File: src/rtl/pcounter_pkg.sv
// Register map, CTRL layout and helpers shared by the multi-channel performance counter.
package pcounter_pkg;

  // Register offsets within a channel window (addr[1:0])
  localparam logic [1:0] RegCtrl   = 2'd0;
  localparam logic [1:0] RegCount  = 2'd1;
  localparam logic [1:0] RegStatus = 2'd2;
  localparam logic [1:0] RegGlobal = 2'd3;

  // CTRL / STATUS / GLOBAL bit positions
  localparam int unsigned CtrlEnBit    = 0;
  localparam int unsigned CtrlSatBit   = 1;
  localparam int unsigned CtrlModeLsb  = 2;
  localparam int unsigned CtrlIrqEnBit = 4;
  localparam int unsigned CtrlSelLsb   = 8;
  localparam int unsigned StatusOvfBit = 0;
  localparam int unsigned GlobalEnBit  = 0;
  localparam int unsigned GlobalClrBit = 1;

  typedef enum logic [1:0] {
    PC_LEVEL = 2'b00,
    PC_EDGE  = 2'b01,
    PC_CYCLE = 2'b10,
    PC_RSVD  = 2'b11
  } pc_mode_e;

  // evt_sel is sized for the largest event count; unused upper bits are held at zero
  typedef struct packed {
    logic [7:0] evt_sel;
    logic       irq_en;
    pc_mode_e   mode;
    logic       sat;
    logic       en;
  } pc_ctrl_t;

  function automatic logic [15:0] ctrl_to_word(pc_ctrl_t c);
    logic [15:0] w;
    w                        = '0;
    w[CtrlEnBit]             = c.en;
    w[CtrlSatBit]            = c.sat;
    w[CtrlModeLsb +: 2]      = c.mode;
    w[CtrlIrqEnBit]          = c.irq_en;
    w[CtrlSelLsb +: 8]       = c.evt_sel;
    return w;
  endfunction

endpackage

File: src/rtl/pcounter_chan.sv
// One counter channel: CTRL/COUNT/ovf state, event edge history and increment/saturate/wrap.
module pcounter_chan import pcounter_pkg::*; #(
  parameter int unsigned CNT_W  = 32,
  parameter int unsigned NUM_EV = 8
) (
  input  logic              clk_i,
  input  logic              rst_i,
  input  logic [NUM_EV-1:0] evt_i,
  input  logic              genable_i,
  input  logic              clear_all_i,
  input  logic              ctrl_we_i,
  input  pc_ctrl_t          ctrl_wdata_i,
  input  logic              count_we_i,
  input  logic [CNT_W-1:0]  count_wdata_i,
  input  logic              ovf_clr_i,
  output pc_ctrl_t          ctrl_o,
  output logic [CNT_W-1:0]  count_o,
  output logic              ovf_o
);

  localparam int unsigned SEL_W = $clog2(NUM_EV);

  pc_ctrl_t           ctrl_q;
  logic [CNT_W-1:0]   count_q, count_d;
  logic               ovf_q, ovf_d;
  logic               evt_prev_q;
  logic [SEL_W-1:0]   sel;
  logic               evt_cur, mode_hit, inc, at_max;

  assign sel     = ctrl_q.evt_sel[SEL_W-1:0];
  assign evt_cur = evt_i[sel];
  assign at_max  = &count_q;

  always_comb begin
    mode_hit = 1'b0;
    unique case (ctrl_q.mode)
      PC_LEVEL: mode_hit = evt_cur;
      PC_EDGE:  mode_hit = evt_cur & ~evt_prev_q;
      PC_CYCLE: mode_hit = 1'b1;
      default:  mode_hit = 1'b0;
    endcase
  end

  assign inc = genable_i & ctrl_q.en & mode_hit;

  // clear_all beats a bus write, which beats an increment; a new overflow beats W1C
  always_comb begin
    count_d = count_q;
    ovf_d   = ovf_q;
    if (clear_all_i) begin
      count_d = '0;
      ovf_d   = 1'b0;
    end else begin
      if (ovf_clr_i) begin
        ovf_d = 1'b0;
      end
      if (count_we_i) begin
        count_d = count_wdata_i;
      end else if (inc) begin
        if (at_max) begin
          count_d = ctrl_q.sat ? count_q : '0;
          ovf_d   = 1'b1;
        end else begin
          count_d = count_q + 1'b1;
        end
      end
    end
  end

  always_ff @(posedge clk_i) begin
    if (rst_i) begin
      ctrl_q     <= '0;
      count_q    <= '0;
      ovf_q      <= 1'b0;
      evt_prev_q <= 1'b0;
    end else begin
      if (ctrl_we_i) begin
        ctrl_q <= ctrl_wdata_i;
      end
      count_q    <= count_d;
      ovf_q      <= ovf_d;
      evt_prev_q <= evt_cur;
    end
  end

  assign ctrl_o  = ctrl_q;
  assign count_o = count_q;
  assign ovf_o   = ovf_q;

endmodule

File: src/rtl/pcounter_multi.sv
// Multi-channel performance counter: cfg bus decode, GLOBAL register, read mux and overflow IRQ.
module pcounter_multi import pcounter_pkg::*; #(
  parameter int unsigned NUM_CH = 4,
  parameter int unsigned CNT_W  = 32,
  parameter int unsigned NUM_EV = 8,
  parameter int unsigned DATA_W = 32,
  parameter int unsigned ADDR_W = 6
) (
  input  logic              Clk,
  input  logic              Rst,
  input  logic [NUM_EV-1:0] evt,
  input  logic              cfg_enable_sig,
  input  logic              cfg_rd_wr_sig,
  input  logic [ADDR_W-1:0] cfg_addr_sig,
  input  logic [DATA_W-1:0] cfg_wdata_sig,
  output logic [DATA_W-1:0] cfg_rdata_sig,
  output logic              cfg_rvalid_sig,
  output logic              irq
);

  localparam int unsigned CH_W    = ADDR_W - 2;
  localparam int unsigned SEL_W   = $clog2(NUM_EV);
  localparam logic [7:0]  SelMask = 8'((1 << SEL_W) - 1);

  logic [CH_W-1:0]   ch_idx;
  logic [1:0]        reg_sel;
  logic              ch_valid, wr_en, rd_en, global_wr, clear_all;
  pc_ctrl_t          wr_ctrl;
  logic              genable_q;
  logic [DATA_W-1:0] rd_word, rdata_q;
  logic              rvalid_q, irq_q;

  pc_ctrl_t          ch_ctrl  [NUM_CH];
  logic [CNT_W-1:0]  ch_count [NUM_CH];
  logic [NUM_CH-1:0] ch_ovf, irq_src;

  logic unused_wdata;
  assign unused_wdata = ^cfg_wdata_sig;

  assign ch_idx   = cfg_addr_sig[ADDR_W-1:2];
  assign reg_sel  = cfg_addr_sig[1:0];
  assign ch_valid = 32'(ch_idx) < NUM_CH;
  // Out-of-range channel writes are dropped, GLOBAL included
  assign wr_en    = cfg_enable_sig & cfg_rd_wr_sig & ch_valid;
  assign rd_en    = cfg_enable_sig & ~cfg_rd_wr_sig;

  assign global_wr = wr_en & (reg_sel == RegGlobal);
  assign clear_all = global_wr & cfg_wdata_sig[GlobalClrBit];

  always_comb begin
    wr_ctrl         = '0;
    wr_ctrl.en      = cfg_wdata_sig[CtrlEnBit];
    wr_ctrl.sat     = cfg_wdata_sig[CtrlSatBit];
    wr_ctrl.mode    = pc_mode_e'(cfg_wdata_sig[CtrlModeLsb +: 2]);
    wr_ctrl.irq_en  = cfg_wdata_sig[CtrlIrqEnBit];
    wr_ctrl.evt_sel = cfg_wdata_sig[CtrlSelLsb +: 8] & SelMask;
  end

  for (genvar c = 0; c < NUM_CH; c++) begin : g_chan
    logic ch_hit;
    assign ch_hit = wr_en & (ch_idx == CH_W'(c));

    pcounter_chan #(
      .CNT_W (CNT_W),
      .NUM_EV(NUM_EV)
    ) u_chan (
      .clk_i        (Clk),
      .rst_i        (Rst),
      .evt_i        (evt),
      .genable_i    (genable_q),
      .clear_all_i  (clear_all),
      .ctrl_we_i    (ch_hit & (reg_sel == RegCtrl)),
      .ctrl_wdata_i (wr_ctrl),
      .count_we_i   (ch_hit & (reg_sel == RegCount)),
      .count_wdata_i(cfg_wdata_sig[CNT_W-1:0]),
      .ovf_clr_i    (ch_hit & (reg_sel == RegStatus) & cfg_wdata_sig[StatusOvfBit]),
      .ctrl_o       (ch_ctrl[c]),
      .count_o      (ch_count[c]),
      .ovf_o        (ch_ovf[c])
    );

    assign irq_src[c] = ch_ovf[c] & ch_ctrl[c].irq_en;
  end

  // clear_all is write-only and never stored, so GLOBAL reads back genable alone
  always_comb begin
    rd_word = '0;
    for (int c = 0; c < NUM_CH; c++) begin
      if (ch_idx == CH_W'(c)) begin
        case (reg_sel)
          RegCtrl:   rd_word = DATA_W'(ctrl_to_word(ch_ctrl[c]));
          RegCount:  rd_word = DATA_W'(ch_count[c]);
          RegStatus: rd_word = DATA_W'(ch_ovf[c]);
          default:   rd_word = DATA_W'(genable_q);
        endcase
      end
    end
  end

  always_ff @(posedge Clk) begin
    if (Rst) begin
      genable_q <= 1'b0;
      rdata_q   <= '0;
      rvalid_q  <= 1'b0;
      irq_q     <= 1'b0;
    end else begin
      if (global_wr) begin
        genable_q <= cfg_wdata_sig[GlobalEnBit];
      end
      rvalid_q <= rd_en;
      if (rd_en) begin
        rdata_q <= rd_word;
      end
      irq_q <= |irq_src;
    end
  end

  assign cfg_rdata_sig  = rdata_q;
  assign cfg_rvalid_sig = rvalid_q;
  assign irq            = irq_q;

endmodule

File: config.mk
export PLATFORM = ihp-sg13g2
export DESIGN_NAME = pcounter_multi
export DESIGN_NICKNAME = d
export VERILOG_FILES = /design/src/rtl/pcounter_pkg.sv /design/src/rtl/pcounter_chan.sv /design/src/rtl/pcounter_multi.sv
export SDC_FILE = /design/constraint.sdc
export NUM_CORES = 1
export LEC_CHECK = 0
export ABC_AREA = 1
export BUFFER_PORTS_ARGS = -buffer_cell sg13g2_buf_4
export CAP_MARGIN = 5
export CELL_PAD_IN_SITES_DETAIL_PLACEMENT = 0
export CELL_PAD_IN_SITES_GLOBAL_PLACEMENT = 1
export CORE_ASPECT_RATIO = 0.6
export CORE_UTILIZATION = 43
export CTS_CLUSTER_DIAMETER = 150
export DETAILED_ROUTE_END_ITERATION = 6
export PLACE_DENSITY_LB_ADDON = 0.1
export SLEW_MARGIN = 15
export SYNTH_ARGS = -nofsm -noshare
export SYNTH_HDL_FRONTEND = slang
export SYNTH_SLANG_ARGS = --single-unit
File: constraint.sdc
create_clock -name Clk -period 2.86 [get_ports Clk]
set_input_delay 0.286 -clock Clk [delete_from_list [all_inputs] [get_ports Clk]]
set_output_delay 0.286 -clock Clk [all_outputs]
set_load 0.02 [all_outputs]
==> flow_summary.ini, run 1 <==
[critical_path]
arrival_ps = 3000
reg2reg_slack_ps = -5
critPathCaptureType = flip-flop
cp.required_ps = 2990
cp-start-kind = flip-flop
reg2reg_from = g_chan[0].u_chan.count_o[1]$_SDFFE_PP0P_
path_class = flip-flop to flip-flop
worst-path-max-fanout = 8
r2r-end = g_chan[0].u_chan.count_o[28]$_SDFFE_PP0P_
reg2reg_depth = 23

[hold_path]
min_from = cfg_wdata_sig[4]
min_delay_path_depth = 3
holdPathEnd = g_chan[2].u_chan.ctrl_o[4]$_SDFFE_PP0P_
hp-class = input pin to flip-flop

[route]
avgRoutedWirePerCell_um = 29.1
dr.pass1.iters = 5
vias = 14000
route.antenna.remaining_nets = 0
drc = 0
vias_per_cell = 5.91
wl_mm = 69.2
drtIter0Drc = 774

[timing]
finalSetupTns_ps = -4.78
rsz0062_at_grt = yes
hold_viol = 0
period_minus_slack_ps = 2860
worst_slack_ps = -4.78
tightest_slew_ps = 588
min_period_over_period = 1.00
drv_fanout = 0
slew_headroom = 0.766
clock_skew_ps = 7.56
final-max-slew-violation-count = 0
setup_viol = 1
max_freq_mhz = 349

[finish]
drive_gt1_frac = 0.147
finalNetCount = 2423
finalInstanceArea_mm2 = 0.0312
diodes = 0
syn2layout_area_growth_pct = 23.2

[global_routing]
grt_usage = 0.114
grt_busiest_layer = Metal3
grt_pass1_wl_mm = 101
grt_pass1_vias = 14200
grtUsagemetal3 = 0.228
grt_max_degree = 9
grt_use_metal2 = 0.222
grt_util_metal4 = 0.00208
antenna_found_initial = 0
grt_overflow = 0

[logic_synthesis]
synth_warnings = 1
syn_avg_cell_area_um2 = 12.9
yosysMostFrequentCell = nand2_1
synthCells = 1955
synth.largest_area_cell = dfrbpq_1
post_synth_main_area_contributors = dfrbpq_1, nand2_1, nand3_1
synth_top_area_share = 0.393
synth_seq_cells = 203
syn_area_mm2 = 0.0253
yosysUniqueCellTypes = 31
ys.flop_type = dfrbpq_1
ys_top_cells_by_count = nand2_1, nand3_1, dfrbpq_1
synth-seq-area-share = 0.393

[clock_network]
cts.sinks = 203
htreeDepth = 2
cts_made_buffers = 31
clock_latency_ps = 260
clk_pin_slew_worst_paths_ps = 30
clockBufferDepth = 3
clockRootBuffer = buf_16
cts_tree = done

[run_status]
violations = setup timing
status = finished, violations left

[power_and_ir_drop]
p_leak_uw = 1.82
power_density_mw_per_mm2 = 218
vdd_drop_max_v = 0.0344

[floorplan]
core-area_mm2 = 0.0579
start_util = 0.437
die_area_mm2 = 0.0776
fp.dieH_um = 223
num_rows = 49
ioPinCount = 84
die_w_um = 348
n_tap_cell = 0

[place]
placed_area_mm2 = 0.0281
gp_congestion = 0.500
dp_hpwl_mm = 55.2
port_buffers = 83

[flow_run]
drv_cap = 0
what timing repair did:
item / 4_1_cts / 5_1_grt
hold buffers: 0 / 0
pin swaps: 16 / 59
setup buffers: 40 / 23
resized for setup: 23 / 143
setup endpoints to repair: 66 / 129
metrics by stage:
stage          worst slack, ps  std cells  power, uW  hold WS (ps)  utilization
2_1_floorplan              201       2157       4020           276            -
3_3_place_gp              -133       2283       4150           295        0.485
3_5_place_dp              -176       2283       4150           300        0.485
4_1_cts                  -9.63       2357       6800           229        0.520
5_1_grt                   -238       2374       6930           234        0.538
6_report                 -4.78       2374       6800           267        0.538
sequential cells by signal, indices dropped and copies added (netlist names):
| signal | flops |
|---|---|
| g_chan.u_chan.count_o | 128 |
| irq | 1 |
| cfg_rvalid_sig | 1 |
| cfg_rdata_sig | 32 |
| g_chan.u_chan.evt_prev_q | 4 |
| g_chan.u_chan.ovf_o | 4 |
| g_chan.u_chan.ctrl_o | 32 |
| genable_q | 1 |
critical path, cell delays in order, from the launching register on:
cell	delay (ps)
dfrbpq_2	190
nand2_2	80
nor3_2	160
nand4_1	130
buf_2	110
nor3_2	80
nand4_1	110
buf_4	120
nor3_2	90
nand4_1	120
buf_4	120
nor3_2	110
buf_8	110
nand4_1	170
nor3_2	120
nand3_1	160
nor3_2	120
nand3_1	130
nand2_2	100
nand2_2	100
buf_8	130
buf_8	80
nand2_2	30
nor2b_2	90
cells in the final DEF (no fill, tap or decap), types with 7 or more instances in the layout:
| cell type | netlist | routed |
|---|---|---|
| a21oi_1 | 179 | 147 |
| a21oi_2 | 12 | 44 |
| a22oi_1 | 88 | 88 |
| buf_1 | 151 | 242 |
| buf_16 | 4 | 47 |
| buf_2 | 21 | 18 |
| buf_4 | 23 | 94 |
| buf_8 | 20 | 35 |
| dfrbpq_1 | 203 | 196 |
| dfrbpq_2 | 0 | 7 |
| inv_1 | 190 | 188 |
| nand2_1 | 321 | 270 |
| nand2_2 | 17 | 68 |
| nand2b_1 | 43 | 43 |
| nand3_1 | 236 | 236 |
| nand3b_1 | 22 | 22 |
| nand4_1 | 23 | 23 |
| nor2_1 | 130 | 126 |
| nor2_2 | 5 | 9 |
| nor3_1 | 16 | 12 |
| nor3_2 | 19 | 23 |
| nor4_1 | 8 | 8 |
| o21ai_1 | 183 | 183 |
| tiehi | 1 | 203 |
| xnor2_1 | 11 | 11 |
layer usage:
metal	up-vias	routed length, um
Metal5	-	432
Metal4	23	1820
Metal3	337	37400
Metal2	6384	29500
Metal1	7275	-
report_power, final:
part           switching, uW  internal (uW)  total [uW]
Clock                    937           1730        2670
Combinational            192           73.4         265
Sequential              5.42           3860        3870
worst max-delay path by stage:
stage	start	slack, ps	end
after global routing	g_chan[3].u_chan.count_o[1]$_SDFFE_PP0P_	-240	g_chan[3].u_chan.count_o[27]$_SDFFE_PP0P_
after global placement	g_chan[2].u_chan.count_o[0]$_SDFFE_PP0P_	-130	g_chan[2].u_chan.count_o[24]$_SDFFE_PP0P_
after floorplan	g_chan[0].u_chan.count_o[0]$_SDFFE_PP0P_	200	g_chan[0].u_chan.count_o[28]$_SDFFE_PP0P_
after CTS	g_chan[2].u_chan.count_o[0]$_SDFFE_PP0P_	-10	g_chan[2].u_chan.count_o[3]$_SDFFE_PP0P_
after detailed placement	g_chan[2].u_chan.count_o[0]$_SDFFE_PP0P_	-180	g_chan[2].u_chan.count_o[3]$_SDFFE_PP0P_
final	g_chan[0].u_chan.count_o[1]$_SDFFE_PP0P_	-5	g_chan[0].u_chan.count_o[28]$_SDFFE_PP0P_
kinds of logic (layout without fill, tap and decap cells):
group | after synthesis | in the layout | share of synthesized area
AOI/OAI and AO/OA | 471 | 471 | 0.179
buffers and inverters | 409 | 626 | 0.131
and+or+nand+nor | 854 | 854 | 0.287
DFF | 203 | 203 | 0.393
other | 1 | 203 | 0.000287
xor gates and xnor gates | 17 | 17 | 0.00976
cell type report:
| class | count | area, um2 |
|---|---|---|
| clock buffers | 34 | 1540 |
| fillers | 3431 | 26700 |
| inverters | 190 | 1040 |
| multi-input cells | 1342 | 12400 |
| flip-flops and latches | 203 | 9960 |
| tie cells | 203 | 1470 |
| repair buffers | 402 | 4700 |
Power figures use the tool's default switching activity.
==> inputs of run 2 (changes only) <==
--- a/config.mk
+++ b/config.mk
@@ -15,6 +15,7 @@
 export CTS_CLUSTER_DIAMETER = 150
 export DETAILED_ROUTE_END_ITERATION = 6
 export PLACE_DENSITY_LB_ADDON = 0.1
+export SKIP_CTS_REPAIR_TIMING = 1
 export SLEW_MARGIN = 15
 export SYNTH_ARGS = -nofsm -noshare
 export SYNTH_HDL_FRONTEND = slang
==> run 2 against run 1 <==
The run still ends with setup timing unresolved. Clock-buffer cell count did not move. Cell count down 0.97%. Sequential cell count is the same. Sequential power about the same. Global-route usage down 0.13 points. First-iteration DRC count shrank 7.0%. Design area fell by 0.27%. Non-clock buffer count down 23. Wire length decreased by 0.27%. Maximum frequency fell by 4.4%. Critical path depth shrank 1. Critical endpoint is now g_chan[2].u_chan.count_o[27]$_SDFFE_PP0P_. Largest cell class unchanged. Highest routed layer unchanged.
==> flow_summary.ini, run 2 (same netlist as run 1, synthesis figures left out) <==
[finish]
final_common_cell = nand2_1
fill_cells = 3433
syn2layout_area_growth_pct = 22.8
finalNetCount = 2400
multi_input_area_mm2 = 0.0125
largest_register_ffs = 128
stdcell_count = 2351
drive_gt1_frac = 0.152
ff_latch_area_mm2 = 0.00996
diodes = 0
most-common-layout-cells = nand2_1, nand3_1, buf_1

[route]
drtIter0Drc = 720
wl_mm = 69.0
vias_per_cell = 5.95
avgRoutedWirePerCell_um = 29.3
route.antenna.remaining_nets = 0
dr.pass1.iters = 5
vias = 14000
drc = 0

[global_routing]
grt_usage = 0.113
grt_pass1_wl_mm = 100
grt_overflow = 0
grt_max_degree = 9
grt_pass1_vias = 14000
antenna_found_initial = 0

[clock_network]
clk_pin_slew_worst_paths_ps = 30
clockRootBuffer = buf_16
cts.sinks = 203
htreeDepth = 2
cts_tree = done
clockBufferDepth = 3
clock_latency_ps = 260
cts_made_buffers = 31

[critical_path]
cp-start-kind = flip-flop
cp.required_ps = 2980
critPathCapture = g_chan[2].u_chan.count_o[27]$_SDFFE_PP0P_
worst-path-max-fanout = 8
path_class = flip-flop to flip-flop
reg2reg_depth = 22
critPathCaptureType = flip-flop
arrival_ps = 3120
r2r-end = g_chan[2].u_chan.count_o[27]$_SDFFE_PP0P_
reg2reg_slack_ps = -140
crit_start = g_chan[2].u_chan.count_o[0]$_SDFFE_PP0P_
reg2reg_from = g_chan[2].u_chan.count_o[0]$_SDFFE_PP0P_

[hold_path]
hp-class = input pin to flip-flop

[floorplan]
start_util = 0.437
n_tap_cell = 0
ioPinCount = 84
core-area_mm2 = 0.0579
fp.dieH_um = 223
die_w_um = 348
num_rows = 49
die_area_mm2 = 0.0776

[place]
port_buffers = 83
dpl.cell_count = 2283
dp_hpwl_mm = 55.2
gp_congestion = 0.500

[timing]
slew_headroom = 0.761
drv_fanout = 0
max_freq_mhz = 334
clock_skew_ps = 8.18
final-max-slew-violation-count = 0
worst_slack_ps = -137
setup_viol = 76
hold_viol = 0
tightest_slew_ps = 599
period_minus_slack_ps = 3000
rsz0062_at_grt = yes
hold_slack_ps = 268
min_period_over_period = 1.05

[power_and_ir_drop]
vdd_drop_max_v = 0.0343
power_density_mw_per_mm2 = 219
p_leak_uw = 1.83

[flow_run]
drv_cap = 0

[run_status]
violations = setup timing
status = finished, violations left
[run 2: changes by cell type in the layout (fill, tap and decap cells not counted), moves of 3 or more]
cell     change
a21oi_1      -6
a21oi_2      +6
buf_1       -20
buf_16       +3
buf_8        -5
nand2_1      -4
nand2_2      +4
[run 2: worst max-delay path: stages, from the launching register on]
cell      delay [ps]
dfrbpq_2         190
nand2_2           60
nor3_2           140
nand4_1          190
buf_2            130
nor3_2           100
nand4_1          200
nor3_2           160
nand4_1          120
buf_2            130
nor3_2           140
nand4_1          170
buf_4            130
nor3_2           110
nand3_1          140
nor3_2           130
nand3_1          110
nand2_2          100
nand2_2          100
buf_8            120
buf_16            80
nand2_1           50
a21oi_2           60
[run 2: through the flow]
step / instance area [um2] / util / power (uW) / setup slack, ps / setup TNS [ps]
floorplan: 26800 / - / 4020 / 201 / 0
global route: 31100 / 0.537 / 6930 / -277 / -21300
finish: 31100 / 0.537 / 6810 / -137 / -4920
CTS: 29600 / 0.512 / 6790 / -191 / -5750
detailed placement: 28100 / 0.485 / 4150 / -176 / -4890
global placement: 28100 / 0.485 / 4150 / -133 / -2810
[run 2: worst min-delay path by stage]
stage	end	slack, ps	startpoint	depth (start not counted)
6_report	g_chan[2].u_chan.ctrl_o[6]$_SDFFE_PP0P_	270	cfg_wdata_sig[9]	3
5_1_grt	g_chan[1].u_chan.ctrl_o[6]$_SDFFE_PP0P_	230	cfg_wdata_sig[9]	3
4_1_cts	g_chan[2].u_chan.ctrl_o[6]$_SDFFE_PP0P_	230	cfg_wdata_sig[9]	3
3_5_place_dp	g_chan[3].u_chan.ctrl_o[2]$_SDFFE_PP0P_	300	g_chan[3].u_chan.ctrl_o[2]$_SDFFE_PP0P_	2
3_3_place_gp	g_chan[3].u_chan.ctrl_o[2]$_SDFFE_PP0P_	300	g_chan[3].u_chan.ctrl_o[2]$_SDFFE_PP0P_	2
2_1_floorplan	g_chan[2].u_chan.ctrl_o[1]$_SDFFE_PP0P_	280	g_chan[2].u_chan.ctrl_o[1]$_SDFFE_PP0P_	2
[run 2: final cells by class]
| cell class | count | area share |
|---|---|---|
| Multi-Input combinational cell | 1342 | 0.402 |
| Sequential cell | 203 | 0.320 |
| Tie cell | 203 | 0.0474 |
| Timing Repair Buffer | 379 | 0.147 |
| Inverter | 190 | 0.0335 |
| Clock buffer | 34 | 0.0496 |
[run 2: per-layer routing]
metal / GRT usage / wire, um / up-vias
Metal4: 0.000618 / 1480 / 11
Metal2: 0.219 / 29700 / 6449
Metal3: 0.227 / 37600 / 312
Metal1: - / - / 7226
Metal5: 0.00136 / 263 / -
[run 2: power by group]
group	internal [uW]	total, uW	switching [uW]
clock network	1730	2670	942
registers	3860	3870	5.45
logic	73.3	267	194
total	5660	6810	1140
==> inputs of run 3 (changes only) <==
--- a/config.mk
+++ b/config.mk
@@ -11,7 +11,7 @@
 export CELL_PAD_IN_SITES_DETAIL_PLACEMENT = 0
 export CELL_PAD_IN_SITES_GLOBAL_PLACEMENT = 1
 export CORE_ASPECT_RATIO = 0.6
-export CORE_UTILIZATION = 43
+export CORE_UTILIZATION = 52
 export CTS_CLUSTER_DIAMETER = 150
 export DETAILED_ROUTE_END_ITERATION = 6
 export PLACE_DENSITY_LB_ADDON = 0.1
==> constraint.sdc (replaced) <==
create_clock -name Clk -period 3.7 [get_ports Clk]
set_input_delay 0.37 -clock Clk [delete_from_list [all_inputs] [get_ports Clk]]
set_output_delay 0.37 -clock Clk [all_outputs]
set_load 0.1 [all_outputs]
==> run 3 against run 2 <==
The flow now finishes without violations. Total power fell by 23%. Sequential share of layout area rose by 2.3 points. Clock skew fell by 3.5 ps. Utilization rose by 7.5 points. Wire length fell by 5.0%. Design area fell by 6.9%. Via count fell by 0.90%. Sequential power fell by 23%. Clock power fell by 24%. Cell count fell by 4.0%.
==> flow_summary.ini, run 3 (same netlist as run 1, synthesis figures left out) <==
[finish]
largest_register_ffs = 128
drive_gt1_frac = 0.0908
diodes = 0
final_common_cell = nand2_1
finalNetCount = 2307
finalInstanceArea_mm2 = 0.0289
syn2layout_area_growth_pct = 14.3
most-common-layout-cells = nand2_1, nand3_1, dfrbpq_1, tiehi, inv_1

[hold_path]
min_from = Rst
hp-class = input pin to flip-flop
holdPathEnd = cfg_rdata_sig[23]$_SDFFE_PP0P_
min_delay_path_depth = 2

[timing]
slew_headroom = 0.745
final-max-slew-violation-count = 0
setup_viol = 0
hold_viol = 0
hold_slack_ps = 280
tightest_slew_ps = 639
drv_fanout = 0
rsz0062_at_grt = no
finalSetupTns_ps = 0
clock_skew_ps = 4.65
period_minus_slack_ps = 3390
max_freq_mhz = 295
min_period_over_period = 0.916

[route]
dr.pass1.iters = 5
vias_per_cell = 6.14
wl_mm = 65.5
drc = 0
route.antenna.remaining_nets = 0
drtIter0Drc = 785
vias = 13900
avgRoutedWirePerCell_um = 29.0

[critical_path]
arrival_ps = 3520
reg2reg_from = g_chan[2].u_chan.count_o[1]$_SDFFE_PP0P_
reg2reg_depth = 20
reg2reg_slack_ps = 310
worst-path-max-fanout = 8
cp-start-kind = flip-flop
cp.required_ps = 3830
path_class = flip-flop to flip-flop
r2r-end = g_chan[2].u_chan.count_o[17]$_SDFFE_PP0P_
critPathCaptureType = flip-flop

[global_routing]
grt_overflow = 0
antenna_found_initial = 0
grt_usage = 0.130
grt_pass1_wl_mm = 99.2
grt_pass1_vias = 14100
grt_max_degree = 9

[clock_network]
cts_made_buffers = 31
htreeDepth = 2
clock_latency_ps = 260
clk_pin_slew_worst_paths_ps = 30
cts_tree = done
clockBufferDepth = 3
cts.sinks = 203
clockRootBuffer = buf_16

[floorplan]
num_rows = 44
ioPinCount = 84
die_w_um = 320
start_util = 0.535
fp.dieH_um = 206
core-area_mm2 = 0.0473
n_tap_cell = 0
die_area_mm2 = 0.0658

[power_and_ir_drop]
power_density_mw_per_mm2 = 181
p_leak_uw = 1.27
vdd_drop_max_v = 0.00471

[flow_run]
drv_cap = 0

[place]
placed_area_mm2 = 0.0273
port_buffers = 83
dp_hpwl_mm = 52.8
gp_congestion = 0.500

[run_status]
status = finished clean
-- run 3: worst max-delay path: stages (launching register included) --
cell	delay, ps
dfrbpq_1	220
nand2_1	130
nor3_2	190
nand4_1	230
nor3_1	180
nand4_1	150
buf_2	130
nor3_2	90
nand4_1	240
nor3_1	180
nand4_1	150
buf_4	120
nor3_2	110
nand3_1	180
nor3_2	170
nand3_1	100
nand2_1	120
buf_2	180
buf_1	190
nand3_1	110
a21oi_1	90
-- run 3: area by class of cell --
class	instances	area, um2
fill	2619	18300
inverter	190	1030
sequential	203	9940
clock buffer	34	1540
multi-input combinational	1342	12000
timing repair buffer	286	2880
tie	203	1470
-- run 3: report_power, final --
group / internal [uW] / switching, uW / total (uW)
Clock: 1340 / 706 / 2040
Sequential: 2980 / 4.17 / 2990
Combinational: 52.4 / 160 / 213
-- run 3: worst max-delay path by stage --
stage / startpoint / to / slack, ps
6_report: g_chan[2].u_chan.count_o[1]$_SDFFE_PP0P_ / g_chan[2].u_chan.count_o[17]$_SDFFE_PP0P_ / 310
5_1_grt: g_chan[3].u_chan.count_o[1]$_SDFFE_PP0P_ / g_chan[3].u_chan.count_o[18]$_SDFFE_PP0P_ / 30
4_1_cts: g_chan[2].u_chan.count_o[1]$_SDFFE_PP0P_ / g_chan[2].u_chan.count_o[17]$_SDFFE_PP0P_ / 9
3_5_place_dp: g_chan[2].u_chan.count_o[1]$_SDFFE_PP0P_ / g_chan[2].u_chan.count_o[17]$_SDFFE_PP0P_ / 20
3_3_place_gp: g_chan[2].u_chan.count_o[1]$_SDFFE_PP0P_ / g_chan[2].u_chan.count_o[18]$_SDFFE_PP0P_ / 110
2_1_floorplan: g_chan[0].u_chan.count_o[0]$_SDFFE_PP0P_ / g_chan[0].u_chan.count_o[28]$_SDFFE_PP0P_ / 1040
-- run 3: layer usage --
| metal | track usage | vias to the layer above | wire (um) |
|---|---|---|---|
| Metal1 | - | 7041 | - |
| Metal2 | 0.264 | 6412 | 27900 |
| Metal3 | 0.254 | 407 | 35100 |
| Metal4 | 0.00277 | 12 | 2340 |
| Metal5 | 0 | - | 111 |
-- run 3: per-stage QoR --
step           total power (uW)  std cells  setup slack (ps)  utilization
3_3_place_gp               3220       2218               109        0.578
6_report                   5240       2258               311        0.612
4_1_cts                    5240       2252              8.76        0.611
3_5_place_dp               3220       2218              21.8        0.578
2_1_floorplan              3120       2157              1040            -
5_1_grt                    5340       2258              29.9        0.612
